--- config.mk ---
export PLATFORM = asap7
export DESIGN_NAME = zephyr_seq_alu
export DESIGN_NICKNAME = d
export VERILOG_FILES = /design/src/rtl/zephyr_seq_alu.sv
export SDC_FILE = /design/constraint.sdc
export NUM_CORES = 1
export LEC_CHECK = 0
export ABC_AREA = 0
export BUFFER_PORTS_ARGS = -buffer_cell BUFx2_ASAP7_75t_R
export CAP_MARGIN = 20
export CORE_MARGIN = 0.75
export CORE_UTILIZATION = 43
export CORNER = BC
export DETAILED_ROUTE_END_ITERATION = 16
export SYNTH_ARGS = -nofsm -noshare
export SYNTH_HDL_FRONTEND = slang
export SYNTH_SLANG_ARGS = --single-unit
export TNS_END_PERCENT = 10
--- constraint.sdc ---
# times in ps, capacitances in fF
create_clock -name CLK -period 390 [get_ports CLK]
set_input_delay 78 -clock CLK [delete_from_list [all_inputs] [get_ports CLK]]
set_output_delay 78 -clock CLK [all_outputs]
set_load 0.5 [all_outputs]
--- src/rtl/zephyr_seq_alu.sv ---
// zephyr_seq_alu: add/sub in one step, shift-add mul and restoring div over WIDTH steps.
// Optional: define ZEPHYR_ALU_FLAGS_EN to add the FLAG_Z / FLAG_C outputs.
module zephyr_seq_alu #(
   parameter int WIDTH = 8
) (
   input  logic             CLK,
   input  logic             RST,
   input  logic             START,
   input  logic [1:0]       OPCODE,
   input  logic [WIDTH-1:0] DATA_A,
   input  logic [WIDTH-1:0] DATA_B,
   output logic             BUSY,
   output logic             DONE,
   output logic [WIDTH-1:0] DATA_OUT,
   output logic             DIV_BY_ZERO
`ifdef ZEPHYR_ALU_FLAGS_EN
   ,
   output logic             FLAG_Z,
   output logic             FLAG_C
`endif
);

   localparam int CW = $clog2(WIDTH);

   localparam logic [1:0] OP_ADD = 2'd0;
   localparam logic [1:0] OP_SUB = 2'd1;
   localparam logic [1:0] OP_MUL = 2'd2;
   localparam logic [1:0] OP_DIV = 2'd3;

   typedef enum logic [1:0] {
      S_IDLE = 2'd0,
      S_EXEC = 2'd1,
      S_FIN  = 2'd2
   } state_t;

   state_t state_q, state_d;

   logic [1:0]       op_q, op_d;
   logic [WIDTH-1:0] opb_q, opb_d;
   logic [WIDTH-1:0] hi_q, hi_d;
   logic [WIDTH-1:0] lo_q, lo_d;
   logic [CW-1:0]    cnt_q, cnt_d;
   logic [WIDTH-1:0] out_q, out_d;
   logic             dbz_q, dbz_d;

   logic             accept;
   logic             quick;
   logic             last_iter;
   logic             is_mul;
   logic             commit;
   logic [WIDTH-1:0] res;
   logic             res_dbz;

   logic [WIDTH:0]   mul_sum;
   logic [WIDTH-1:0] mul_hi;
   logic [WIDTH-1:0] mul_lo;
   logic [WIDTH:0]   rem_sh;
   logic             div_ok;
   logic [WIDTH-1:0] div_rem;
   logic [WIDTH-1:0] div_q;

   // A new request is taken when idle or in the DONE cycle
   assign accept    = START && (state_q != S_EXEC);
   assign quick     = (OPCODE == OP_ADD) || (OPCODE == OP_SUB) ||
                      ((OPCODE == OP_DIV) && (DATA_B == '0));
   assign last_iter = (state_q == S_EXEC) && (cnt_q == CW'(WIDTH - 1));
   assign is_mul    = (op_q == OP_MUL);

   // Right-shifting multiplier: {hi,lo} ends as the full product
   assign mul_sum = {1'b0, hi_q} + (lo_q[0] ? {1'b0, opb_q} : '0);
   assign mul_hi  = mul_sum[WIDTH:1];
   assign mul_lo  = {mul_sum[0], lo_q[WIDTH-1:1]};

   // Restoring divider: hi holds the partial remainder, lo the quotient
   assign rem_sh  = {hi_q, lo_q[WIDTH-1]};
   assign div_ok  = rem_sh >= {1'b0, opb_q};
   assign div_rem = div_ok ? WIDTH'(rem_sh - {1'b0, opb_q})
                           : rem_sh[WIDTH-1:0];
   assign div_q   = {lo_q[WIDTH-2:0], div_ok};

   always_ff @(posedge CLK) begin
      if (RST) begin
         state_q <= S_IDLE;
      end else begin
         state_q <= state_d;
      end
   end

   always_comb begin
      state_d = state_q;
      unique case (state_q)
         S_IDLE, S_FIN: begin
            if (accept) begin
               state_d = quick ? S_FIN : S_EXEC;
            end else begin
               state_d = S_IDLE;
            end
         end
         S_EXEC: begin
            state_d = last_iter ? S_FIN : S_EXEC;
         end
         default: begin
            state_d = S_IDLE;
         end
      endcase
   end

   always_comb begin
      BUSY        = (state_q != S_IDLE);
      DONE        = (state_q == S_FIN);
      DATA_OUT    = out_q;
      DIV_BY_ZERO = dbz_q;
   end

   always_comb begin
      op_d    = op_q;
      opb_d   = opb_q;
      hi_d    = hi_q;
      lo_d    = lo_q;
      cnt_d   = cnt_q;
      out_d   = out_q;
      dbz_d   = dbz_q;
      res     = '0;
      res_dbz = 1'b0;
      commit  = 1'b0;
      if (accept) begin
         op_d   = OPCODE;
         opb_d  = DATA_B;
         hi_d   = '0;
         lo_d   = DATA_A;
         cnt_d  = '0;
         commit = quick;
         unique case (OPCODE)
            OP_ADD: res = DATA_A + DATA_B;
            OP_SUB: res = DATA_A - DATA_B;
            default: begin
               res     = '1;
               res_dbz = 1'b1;
            end
         endcase
      end else if (state_q == S_EXEC) begin
         cnt_d  = cnt_q + CW'(1);
         hi_d   = is_mul ? mul_hi : div_rem;
         lo_d   = is_mul ? mul_lo : div_q;
         commit = last_iter;
         res    = is_mul ? mul_lo : div_q;
      end
      if (commit) begin
         out_d = res;
         dbz_d = res_dbz;
      end
   end

   always_ff @(posedge CLK) begin
      if (RST) begin
         op_q  <= OP_ADD;
         opb_q <= '0;
         hi_q  <= '0;
         lo_q  <= '0;
         cnt_q <= '0;
         out_q <= '0;
         dbz_q <= 1'b0;
      end else begin
         op_q  <= op_d;
         opb_q <= opb_d;
         hi_q  <= hi_d;
         lo_q  <= lo_d;
         cnt_q <= cnt_d;
         out_q <= out_d;
         dbz_q <= dbz_d;
      end
   end

`ifdef ZEPHYR_ALU_FLAGS_EN
   logic fz_q, fz_d;
   logic fc_q, fc_d;
   logic res_c;

   always_comb begin
      fz_d  = fz_q;
      fc_d  = fc_q;
      res_c = 1'b0;
      if (accept) begin
         unique case (OPCODE)
            OP_ADD:  res_c = (res < DATA_A);
            OP_SUB:  res_c = (DATA_A < DATA_B);
            default: res_c = 1'b0;
         endcase
      end else begin
         res_c = is_mul && (mul_hi != '0);
      end
      if (commit) begin
         fz_d = (res == '0);
         fc_d = res_c;
      end
   end

   always_ff @(posedge CLK) begin
      if (RST) begin
         fz_q <= 1'b0;
         fc_q <= 1'b0;
      end else begin
         fz_q <= fz_d;
         fc_q <= fc_d;
      end
   end

   assign FLAG_Z = fz_q;
   assign FLAG_C = fc_q;
`endif

endmodule

==> reports/results.txt, run 1 <==
The effective utilization at floorplan was 0.435; the largest net degree at the start of global routing was 31. The overall die height is 12.1 µm, and the longest individual stage delay on the worst path is 52 ps. The remaining design rule violation count came out at 0.

The number of antenna cells inserted came out at 0. TritonCTS built the clock tree. The level count of the clock H-tree is 2. By area, the combinational part of the netlist is dominated by compound AO/OA/AOI/OAI gates. Synthesis inferred 40 register bits. The sum of negative setup slack came out at 0 ps. The portion of synthesized cell area occupied by the leading cell type was 0.241; the cell area power density was 9100 mW/mm². The post-layout minimum cycle time is 350 ps, and the total of fill cells in the finished design is 590. The number of global-route vias before repair is 3171. The synthesized netlist occupies a cell area of 48.4 µm². Post-synthesis share of cell area spent on and, or, nand and nor gates: 0.189. In this design, the largest share of critical-path delay is due to adder cells.

The worst setup path is of the flop to flop kind. The peak ir drop on the vdd network is 4140 µV. The region available for standard cell placement spans 111 µm².

The average instance in the mapped netlist occupies 0.123 µm². Compared with the post-synthesis result, the final layout area differs by 8.04%. Cell row count: 39. Tracing the worst setup path back leads to its startpoint at lo_q[0].

The netlist uses 36 different library cells. Period utilization: 0.897. Net count after synthesis: 422. Half-perimeter wire length after detailed placement: 738 µm.

The largest area contributor in the synthesized netlist was DFFHQNx1_ASAP7_75t_R. The synthesized-area fraction occupied by ao, oa, aoi and oai cells works out to 0.307. In this run the most critical hold path is launched from DATA_OUT[2]. For this run, the leading register cell type out of synthesis is DFFHQNx1_ASAP7_75t_R.

Among all cell types in the netlist, the one instantiated most often is INVx1_ASAP7_75t_R. Dividing the detail-routed via count by the number of cells gives 7.03. At the end of the flow, the number of nets in the layout was 439. The initial detailed-routing violation count was 75; the largest fanout on the critical path was 6. The die footprint is 147 µm², and the sequential share of the synthesized area is 0.241. Share of async-settable or async-resettable flops after synthesis: 0. The count of nets left with antenna violations once routing finished came out at 0. The longest clock path from root to sink contains 2 buffers. Sorting the synthesized cells by how often they occur yields INVx1_ASAP7_75t_R, DFFHQNx1_ASAP7_75t_R, AO21x1_ASAP7_75t_R. Setup slack on the critical path of the routed design comes to 40.1 ps. OpenSTA, run right after detailed placement, puts the worst setup slack at 36.1 ps. Static timing analysis puts the maximum clock frequency at 2860 MHz.

The type of the most critical hold path is flop to flop. After detailed routing, the average wire length per cell comes to 2.01 µm. Setup repair after global routing left no endpoint under its margin. Combined flip-flop and latch cell area: 11.7 µm². The cell that appears most often on the critical path is FAx1_ASAP7_75t_R. In the final layout, the multi-input gates occupy 32.9 µm². Clock tree synthesis selected as its root buffer the cell BUFx2_ASAP7_75t_R. The share of synthesized cell area in full adder, half adder and majority cells was 0.0674.

The tool flagged a number of max-cap violations equal to 0. The setup clock skew after layout was 4.78 ps. Setup violations remaining at the end of the flow were counted as 0.

Post-CTS repair timing setup buffer count: 0. The global-route total usage across every layer is 0.0840, and the synthesized-area fraction occupied by xor and xnor cells is 0.116. STA puts the critical path data required time at 423 ps. Worst endpoint data arrival time: 383 ps. The number of gates resized after CTS was 0.

The count of pins over their slew limit is 0. Walking the worst path, the cells encountered are OR3x1 > FAx1 > INVx1 > AO21x1 > OA21x2 > OA22x2 > FAx1 > INVx1 > FAx1 > XNOR2x2 > XNOR2x2 > AND3x1 > AO21x1 > AO32x1. The sink count of the clock tree is 40. Nature of the critical path endpoint: a flop. STA classifies the critical path startpoint as a flop. The logs give 0.713 for the worst-case headroom to the max-slew limit and 1.58 mm for the global-route wire length before repair.

The number of buffers and inverters on the critical path is 2. The overall via count from detail_route was 3443. The clock reaches the later pin of the worst-skew pair after 42 ps. After global routing the overflow that remains totals 0. Before antenna repair, the detailed router went through 4 iterations. For this design, the CTS-stage hold fixing added 0 buffers.

The count of warnings emitted by yosys was 1; the overall routed net length was 984 µm. In this run the static leakage power is 0.0339 µW. The hold violation total from the final report was 0. The flow ran to the end, and the final reports show no timing, DRC or antenna violations. Input and output buffers added on the ports amount to 31. Buffers inserted during clock tree synthesis total 5.

Source of the worst register-to-register timing path: lo_q[0]. On the critical path, the stage with the largest delay is an instance of DFFHQNx1_ASAP7_75t_R. Routability-driven placement finished with a final weighted congestion of 0.553. The worst-margin pin slew is 91.8 ps, and the number of top-level design ports is 32. The clock-pin slew reported for the worst setup and hold paths after clock tree synthesis works out to 30 ps. Sorting the synthesized cells by area gives the leading types as DFFHQNx1_ASAP7_75t_R, XNOR2x2_ASAP7_75t_R, AO21x1_ASAP7_75t_R, OA21x2_ASAP7_75t_R, NAND2x1_ASAP7_75t_R.

The fraction of final layout cells sized beyond drive strength 1 works out to 0.432. Synthesis handed over a netlist of 394 instances. The die is 12.1 µm wide.
[cell type report]
type | instances | area share
Clock buffer | 8 | 0.0189
Inverter | 42 | 0.0359
Multi-Input combinational cell | 287 | 0.629
Sequential cell | 40 | 0.223
Tap cell | 78 | 0.0435
Timing Repair Buffer | 35 | 0.0499
[registers in the layout (all words and copies together) (netlist names)]
signal       cells
cnt_q            3
opb_q            8
DIV_BY_ZERO      1
DATA_OUT         8
op_q             2
lo_q             8
state_q          2
hi_q             8
[power breakdown]
group	switching [µW]	total (µW)	internal [µW]
combinational	79.6	177	97.1
sequential	14.8	183	168
clock	55.9	117	60.8
total	150	476	326
[worst reg2reg max path: cells and delay by family, from the launching register on]
kind	cells	stage delay, ps
AO/OA/AOI/OAI	5	79
adder cells (fa/ha/maj)	3	82
flip-flops	1	52
AND/OR/NAND/NOR	2	49
XOR/XNOR	2	49
buffers and inverters	2	30
[cell families (layout without fill, tap and decap cells)]
logic type | Yosys count | count (layout)
compound gates | 129 | 129
buf+inv | 67 | 85
simple gates | 102 | 102
flops | 40 | 40
xor+xnor | 35 | 35
fa+ha+maj | 21 | 21
[path summary, 6_finish.rpt]
kind | cells past startpoint | slack, ps | end
setup / recovery | 14 | 40 | hi_q[5]
setup reg to reg | 14 | 40 | hi_q[5]
hold reg to reg | 1 | 42 | DATA_OUT[2]
hold / removal | 1 | 42 | DATA_OUT[2]
[cells in the final DEF, fill, tap and decap left out, types with 2 or more instances in the layout]
master and instances:
AO22x1_ASAP7_75t_R 4, AO32x1_ASAP7_75t_R 5, AOI211x1_ASAP7_75t_R 11, OAI21x1_ASAP7_75t_R 2, AO31x2_ASAP7_75t_R 2, AO21x1_ASAP7_75t_R 38
MAJx2_ASAP7_75t_R 14, NAND2x1_ASAP7_75t_R 31, OR3x1_ASAP7_75t_R 11, AOI21x1_ASAP7_75t_R 3, NOR2x1_ASAP7_75t_R 14, BUFx2_ASAP7_75t_R 37
INVx1_ASAP7_75t_R 41, AND2x2_ASAP7_75t_R 13, AOI22x1_ASAP7_75t_R 2, BUFx3_ASAP7_75t_R 4, FAx1_ASAP7_75t_R 7, OR4x1_ASAP7_75t_R 2
AO221x1_ASAP7_75t_R 5, XNOR2x2_ASAP7_75t_R 28, OA21x2_ASAP7_75t_R 30, XOR2x2_ASAP7_75t_R 7, DFFHQNx1_ASAP7_75t_R 40, AND3x1_ASAP7_75t_R 13
OR5x1_ASAP7_75t_R 2, OR2x2_ASAP7_75t_R 14, OA211x2_ASAP7_75t_R 21, OA22x2_ASAP7_75t_R 2
[stage by stage]
stage	hold WS (ps)	power, µW	utilization	area (µm²)	std cells
floorplan	39.0	343	-	48.4	394
CTS	42.1	478	0.470	52.3	490
global route	44.1	492	0.470	52.3	490
global placement	40.3	365	0.461	51.3	482
detailed placement	40.3	366	0.461	51.3	482
finish	41.7	476	0.470	52.3	490
[metal layers]
layer	vias up	wire length, µm	track usage
M7	-	0	0
M6	0	0	0
M4	20	55	0.0149
M1	1383	-	-
M2	1910	462	0.219
M5	0	18	0.0218
M3	130	448	0.154
No activity file was read; power rests on OpenSTA's default activity.
==> run 2, diff against run 1 <==
--- a/config.mk
+++ b/config.mk
@@ -9,9 +9,10 @@
 export BUFFER_PORTS_ARGS = -buffer_cell BUFx2_ASAP7_75t_R
 export CAP_MARGIN = 20
 export CORE_MARGIN = 0.75
-export CORE_UTILIZATION = 43
+export CORE_UTILIZATION = 56
 export CORNER = BC
 export DETAILED_ROUTE_END_ITERATION = 16
+export PLACE_DENSITY = 0.77
 export SYNTH_ARGS = -nofsm -noshare
 export SYNTH_HDL_FRONTEND = slang
 export SYNTH_SLANG_ARGS = --single-unit
==> run 2 against run 1 <==
Compared with the run above:
- total power down 7.4%
- critical endpoint unchanged
- largest power group unchanged
- wire length fell by 4.6%
- global-route usage up 1.9 points
- clock skew is 2.0 ps lower
- sequential cell count is the same
==> reports/results.txt, run 2 (synthesized netlist as in run 1, its figures left out) <==
Using the TritonRoute via totals, the vias-per-cell ratio works out to 7.41. The overall die height is 10.8 µm, and the final weighted congestion of routability-driven global placement is 0.564. The number of top-level design ports was 32.

The worst register-to-register path begins at lo_q[0]. The type of the most critical hold path is flop to flop. On the final layout, the worst clock skew is 2.75 ps. The first detailed-routing pass took 4 iterations. The core region is 85.3 µm². The tools report the nature of the critical path endpoint as a flop. The post-CTS repair timing setup buffer count is 0, and the post-cts resize count is 0. The fraction of final layout cells sized beyond drive strength 1 was 0.432; the effective utilization at floorplan was 0.568. The first global-routing pass estimated 1.52 mm of wire.

The final layout net count is 440, and the overall routed net length is 939 µm. For this block, the via count after detailed routing is 3555. CTS saw 40 sinks. Detailed placement finished with a half-perimeter wire length of 724 µm.

The leading cell type in the layout, fill and taps excluded is INVx1_ASAP7_75t_R. The leakage power is 0.0335 µW, and the worst-case headroom to the max-slew limit is 0.715. The most critical setup path has its startpoint at lo_q[0]. The endpoint identified for the worst register-to-register timing path is hi_q[5].

The startpoint kind of the worst setup timing path was a flop. In the routed design, unresolved DRC markers number 0. Maximum number of buffers from clock root to sink: 2.

After clock tree synthesis, the clock-pin slew on the worst setup and hold paths is 27 ps. CTS placed an instance of BUFx2_ASAP7_75t_R at the clock tree root. The die is 10.8 µm wide. The logs give 0 ps for the sum of negative setup slack and 113 for the initial detailed-routing violation count. For the highest achievable clock rate, the log shows 2850 MHz. The worst-case IR drop observed on VDD is 2190 µV. The period utilization works out to 0.900.

The floorplan step defined a die boundary enclosing 117 µm². The floorplan has 34 rows. After clock tree synthesis, the flow added hold-fix buffers numbering 0. The largest fanout on the critical path was 6.

The cell count after placement came out at 473. Setup violations remaining at the end of the flow were counted as 0. Relative to the synthesized area, the layout overhead comes to 6.80%. The number of antenna cells inserted came out at 0. The hold violation total from the final report is 0, and the number of routed nets with antenna violations is 0. In this run the most critical hold path is launched from DATA_OUT[3]. The critical path class was flop to flop. The count of pins over their slew limit was 0. Buffers placed on the I/O ports in this run total 31. In the final routing, the length of wire on M2 measures 382 µm. The flow ran to the end, and the final reports show no timing, DRC or antenna violations. TritonCTS built the clock tree. The tools report the largest net degree at the start of global routing as 32. Across the run, the number of max-cap violations was 0. Data arrives at the worst endpoint at 383 ps. The worst setup path endpoint was hi_q[5]. Data on the critical path is required at its endpoint by 421 ps. Measured in cells, the most critical reg-to-reg path has a length of 14. Setup repair after global routing left no endpoint under its margin.

After global routing the overflow that remains totals 0. In the layout the commonest cells are INVx1_ASAP7_75t_R, DFFHQNx1_ASAP7_75t_R, AO21x1_ASAP7_75t_R. Global-route total usage across every layer: 0.103. The H-tree generated during clock tree synthesis spans 2 levels.

The CTS buffer count was 5; the insertion delay of the later-clocked pin in the worst-skew pair was 40 ps. The layout has 484 filler cells. The routed design uses 103 µm of M4 wire. The register-to-register setup slack is 39 ps, and the worst-margin pin slew is 91.1 ps.

The cell area power density came out at 8520 mW/mm². The routed wire length per instance was 1.96 µm. Post-layout minimum cycle time: 351 ps. The routed wire length on M3 is 436 µm, and the number of global-route vias before repair is 3179. Excluding fillers, the count of instances in the completed layout stands at 480.
-- run 2: changes by cell type in the layout (fill, tap and decap cells not counted) --
| cell | previous run | this run |
|---|---|---|
| BUFx4f_ASAP7_75t_R | 1 | 2 |
| BUFx3_ASAP7_75t_R | 4 | 5 |
| BUFx2_ASAP7_75t_R | 37 | 36 |
| BUFx24_ASAP7_75t_R | 1 | 0 |
-- run 2: cell type report --
type | instances | area [µm²] | area share
clock buffer | 7 | 0.598 | 0.0116
inverter | 42 | 1.88 | 0.0364
multi-input combinational | 287 | 32.9 | 0.636
sequential | 40 | 11.7 | 0.225
tap | 68 | 1.98 | 0.0383
timing repair buffer | 36 | 2.70 | 0.0521
-- run 2: worst min-delay path by stage --
stage,end,cells after the start
finish,DATA_OUT[3],1
global route,DATA_OUT[2],1
CTS,DATA_OUT[3],1
detailed placement,DATA_OUT[3],1
global placement,DATA_OUT[0],1
floorplan,DATA_OUT[0],1
-- run 2: per-layer routing --
layer / up-vias / global-route usage / part of all wire
M7: - / 0 / 0
M6: 0 / 0 / 0
M5: 2 / 0.0189 / 0.016
M4: 25 / 0.0193 / 0.11
M3: 229 / 0.194 / 0.46
M2: 1916 / 0.269 / 0.41
M1: 1383 / - / -
-- run 2: stage by stage --
step                utilization  setup WS [ps]  power, µW  hold WS (ps)  instance area, µm²
finish                    0.607           38.9        441          41.6                51.7
CTS                       0.607           39.4        439          41.4                51.7
floorplan                     -           33.9        343          39.0                48.4
detailed placement        0.600           35.7        365          40.4                51.1
global placement          0.600           40.3        364          40.2                51.1
global route              0.607           25.3        453          43.5                51.7
-- run 2: critical path: stages, from the launching register on --
cell and delay [ps]:
DFFHQNx1_ASAP7_75t_R 51, OR3x1_ASAP7_75t_R 31, FAx1_ASAP7_75t_R 39, INVx1_ASAP7_75t_R 13, AO21x1_ASAP7_75t_R 17, OA21x2_ASAP7_75t_R 13, OA22x2_ASAP7_75t_R 21, FAx1_ASAP7_75t_R 22
INVx1_ASAP7_75t_R 19, FAx1_ASAP7_75t_R 22, XNOR2x2_ASAP7_75t_R 29, XNOR2x2_ASAP7_75t_R 20, AND3x1_ASAP7_75t_R 17, AO21x1_ASAP7_75t_R 11, AO32x1_ASAP7_75t_R 17
-- run 2: where the power goes --
| group | switching, µW | internal, µW | total, µW |
|---|---|---|---|
| Clock | 50.8 | 29.7 | 80.5 |
| Sequential | 14.9 | 168 | 183 |
| Combinational | 80.2 | 97.3 | 178 |
==> run 3, diff against run 2 <==
--- a/config.mk
+++ b/config.mk
@@ -9,10 +9,11 @@
 export BUFFER_PORTS_ARGS = -buffer_cell BUFx2_ASAP7_75t_R
 export CAP_MARGIN = 20
 export CORE_MARGIN = 0.75
-export CORE_UTILIZATION = 56
+export CORE_UTILIZATION = 57
 export CORNER = BC
 export DETAILED_ROUTE_END_ITERATION = 16
-export PLACE_DENSITY = 0.77
+export PLACE_DENSITY = 0.78
+export SETUP_SLACK_MARGIN = 40.0
 export SYNTH_ARGS = -nofsm -noshare
 export SYNTH_HDL_FRONTEND = slang
 export SYNTH_SLANG_ARGS = --single-unit
==> run 3 against run 2 <==
Compared with the run above:
- worst hold slack got worse by 0.36 ps
- clock-buffer cell count unchanged
- critical endpoint unchanged
- global-route usage grew 0.24 points
- cell count up 0.21%
- clock power increased by 16%
- setup slack gained 9.6 ps
- sequential power is essentially flat
- combinational power is essentially flat
==> reports/results.txt, run 3 (synthesized netlist as in run 1, its figures left out) <==
The cell count after placement is 471, and the post-layout minimum cycle time is 342 ps. Library cell contributing the largest single delay on the critical path: DFFHQNx1_ASAP7_75t_R. The clock passes through at most 2 buffers.

The run gives 709 µm as the half-perimeter wire length after detailed placement. During I/O placement, the number of pins put on the boundary was 32. Measured along the x axis, the die boundary spans 10.7 µm. The worst setup path is captured at a flop.

Clock skew on the completed layout was measured at 4.41 ps. TritonCTS built the clock tree. Summed over all cells, the static leakage comes to 0.0339 µW. The routed length on M2 is 383 µm, and the hold violation total from the final report is 0. The average via count per standard cell came out at 7.41.

Once routing completed, OpenROAD measured the worst setup slack at 48.5 ps. The run finished with clean final reports. The run gives 99 µm as the total M4 wirelength after detailed routing.

Walking the worst path, the cells encountered are OR3x1 > FAx1 > BUFx3 > INVx1 > AO21x1 > OA21x2 > OA22x2 > FAx1 > INVx1 > FAx1 > XNOR2x2 > XNOR2x2 > AND3x1 > AO21x1 > AO32x1. Cell type with the highest occurrence count on the critical path: FAx1_ASAP7_75t_R. The critical path class is flop to flop. The congestion estimate from routability-driven global placement came to 0.550. The worst setup path is launched from a flop. The overflow left after global routing is 0, and the insertion delay of the later-clocked pin in the worst-skew pair is 41 ps. The cell row count is 33, and the number of global-route vias before repair is 3231.

On the worst path, the slowest cell contributes a delay of 47 ps. The tools report the count of pins over their slew limit as 0. For the total of fill cells in the finished design, the log shows 445.

The detailed router placed 3565 vias in this run. The tools report the worst endpoint data arrival time as 374 ps. The tools report the number of routed nets with antenna violations as 0. The run gives 2150 µV as the peak ir drop on the vdd network. The library cell used most frequently in the layout, excluding fill and tap cells, is INVx1_ASAP7_75t_R. Setup repair after global routing left no endpoint under its margin.

Hold repair after CTS inserted 0 buffers. At the placement stage, the worst setup path has a slack of 36.2 ps. Worst-case headroom to the max-slew limit: 0.713. The cell at the root of the clock tree is BUFx2_ASAP7_75t_R.

Detailed routing placed a total of 451 µm of wire on M3. The largest fanout on the critical path came out at 4. In this run the number of H-tree levels came out at 2.

The overall die height works out to 10.7 µm. The type of the most critical hold path was flop to flop. The floorplan step defined a core boundary enclosing 81.8 µm². After the first detailed-routing iteration, the DRC count stood at 82.

Entering global routing, the biggest net connects 31 pins. The logs give 0 for the total of endpoints with negative setup slack in the final report and 0 for the post-cts resize count. After detailed routing, the number of remaining DRC violations is 0. The highest achievable clock rate came out at 2930 MHz.

Leaving out fill and tap cells, the most frequent cells in the layout are INVx1_ASAP7_75t_R, DFFHQNx1_ASAP7_75t_R, AO21x1_ASAP7_75t_R. The sink count of the clock tree was 40. 0 antenna diodes ended up in the layout. TritonCTS created 5 clock buffers. The run gives 115 µm² as the die footprint. The iteration count of the initial detailed-routing pass was 4; the count of maximum capacitance violations was 0.

The fraction of final layout cells sized beyond drive strength 1 came out at 0.436. Compared with the post-synthesis result, the final layout area differs by 7.34%. The period utilization came out at 0.876. The uppermost signal routing layer after detailed routing is M5. The net count of the finished layout is 442.

The global-route wire length before repair was 1.52 mm. After clock tree synthesis, the clock-pin slew on the worst setup and hold paths is 30 ps. Power spread over the standard cell area amounts to 8740 mW/mm². The overall routed net length is 949 µm, and the routed wire length per instance is 1.97 µm. The worst-margin pin slew came out at 91.8 ps. The effective utilization at floorplan was 0.592; the global-route total usage across every layer was 0.105. For the sum of negative setup slack, the log shows 0 ps.

Buffers placed on the I/O ports in this run total 31. The final cell count without fillers was 481. STA puts the critical path data required time at 422 ps.
[run 3: changes by cell type in the layout (fill, tap and decap cells not counted), sizes merged]
| cell | change |
|---|---|
| INV | +1 |
| BUF | +2 |
[run 3: critical path: cells and delay by family (launching register included)]
family / cells / cell delay [ps]
buffers and inverters: 3 / 48
adder cells (fa/ha/maj): 3 / 64
XOR/XNOR: 2 / 49
AO/OA/AOI/OAI: 5 / 77
flip-flops: 1 / 47
AND/OR/NAND/NOR: 2 / 48
[run 3: stage by stage]
step	cell area [µm²]	power [µW]	util	hold slack (ps)
after global placement	51.1	364	0.624	40.2
final	52.0	454	0.636	41.2
after floorplan	48.4	343	-	39.0
after CTS	51.8	453	0.634	41.7
after global routing	52.0	466	0.636	43.9
after detailed placement	51.1	365	0.624	40.2
[run 3: layout make-up]
type / count / area [µm²] / share of cell area
tap: 66 / 1.92 / 0.0370
clock buffer: 7 / 0.671 / 0.0129
sequential: 40 / 11.7 / 0.224
clock inverter: 1 / 0.0729 / 0.00140
inverter: 42 / 1.88 / 0.0362
timing repair buffer: 38 / 2.87 / 0.0552
multi-input combinational: 287 / 32.9 / 0.633
[run 3: final timing paths]
check	startpoint	end	slack [ps]	depth (start not counted)
worst max register to register	opb_q[0]	hi_q[5]	48	15
worst min register to register	DATA_OUT[3]	DATA_OUT[3]	41	1
worst min-delay path	DATA_OUT[3]	DATA_OUT[3]	41	1
worst max-delay path	opb_q[0]	hi_q[5]	48	15
[run 3: power by group]
group          internal [µW]  switching, µW
combinational           97.7           80.8
sequential               168           14.8
clock                   39.4           53.9
[run 3: repair_timing]
item	4_1_cts	5_1_grt
endpoints found under the setup margin	1	1
pin swaps	1	1
setup buffers	0	2
gates cloned	0	0
endpoints found under the hold margin	0	0
[run 3: per-layer routing]
metal  GRT usage  vias up
M4        0.0296       24
M1             -     1389
M7             0        -
M3         0.198      202
M6             0        0
M5        0.0188        0
M2         0.267     1950
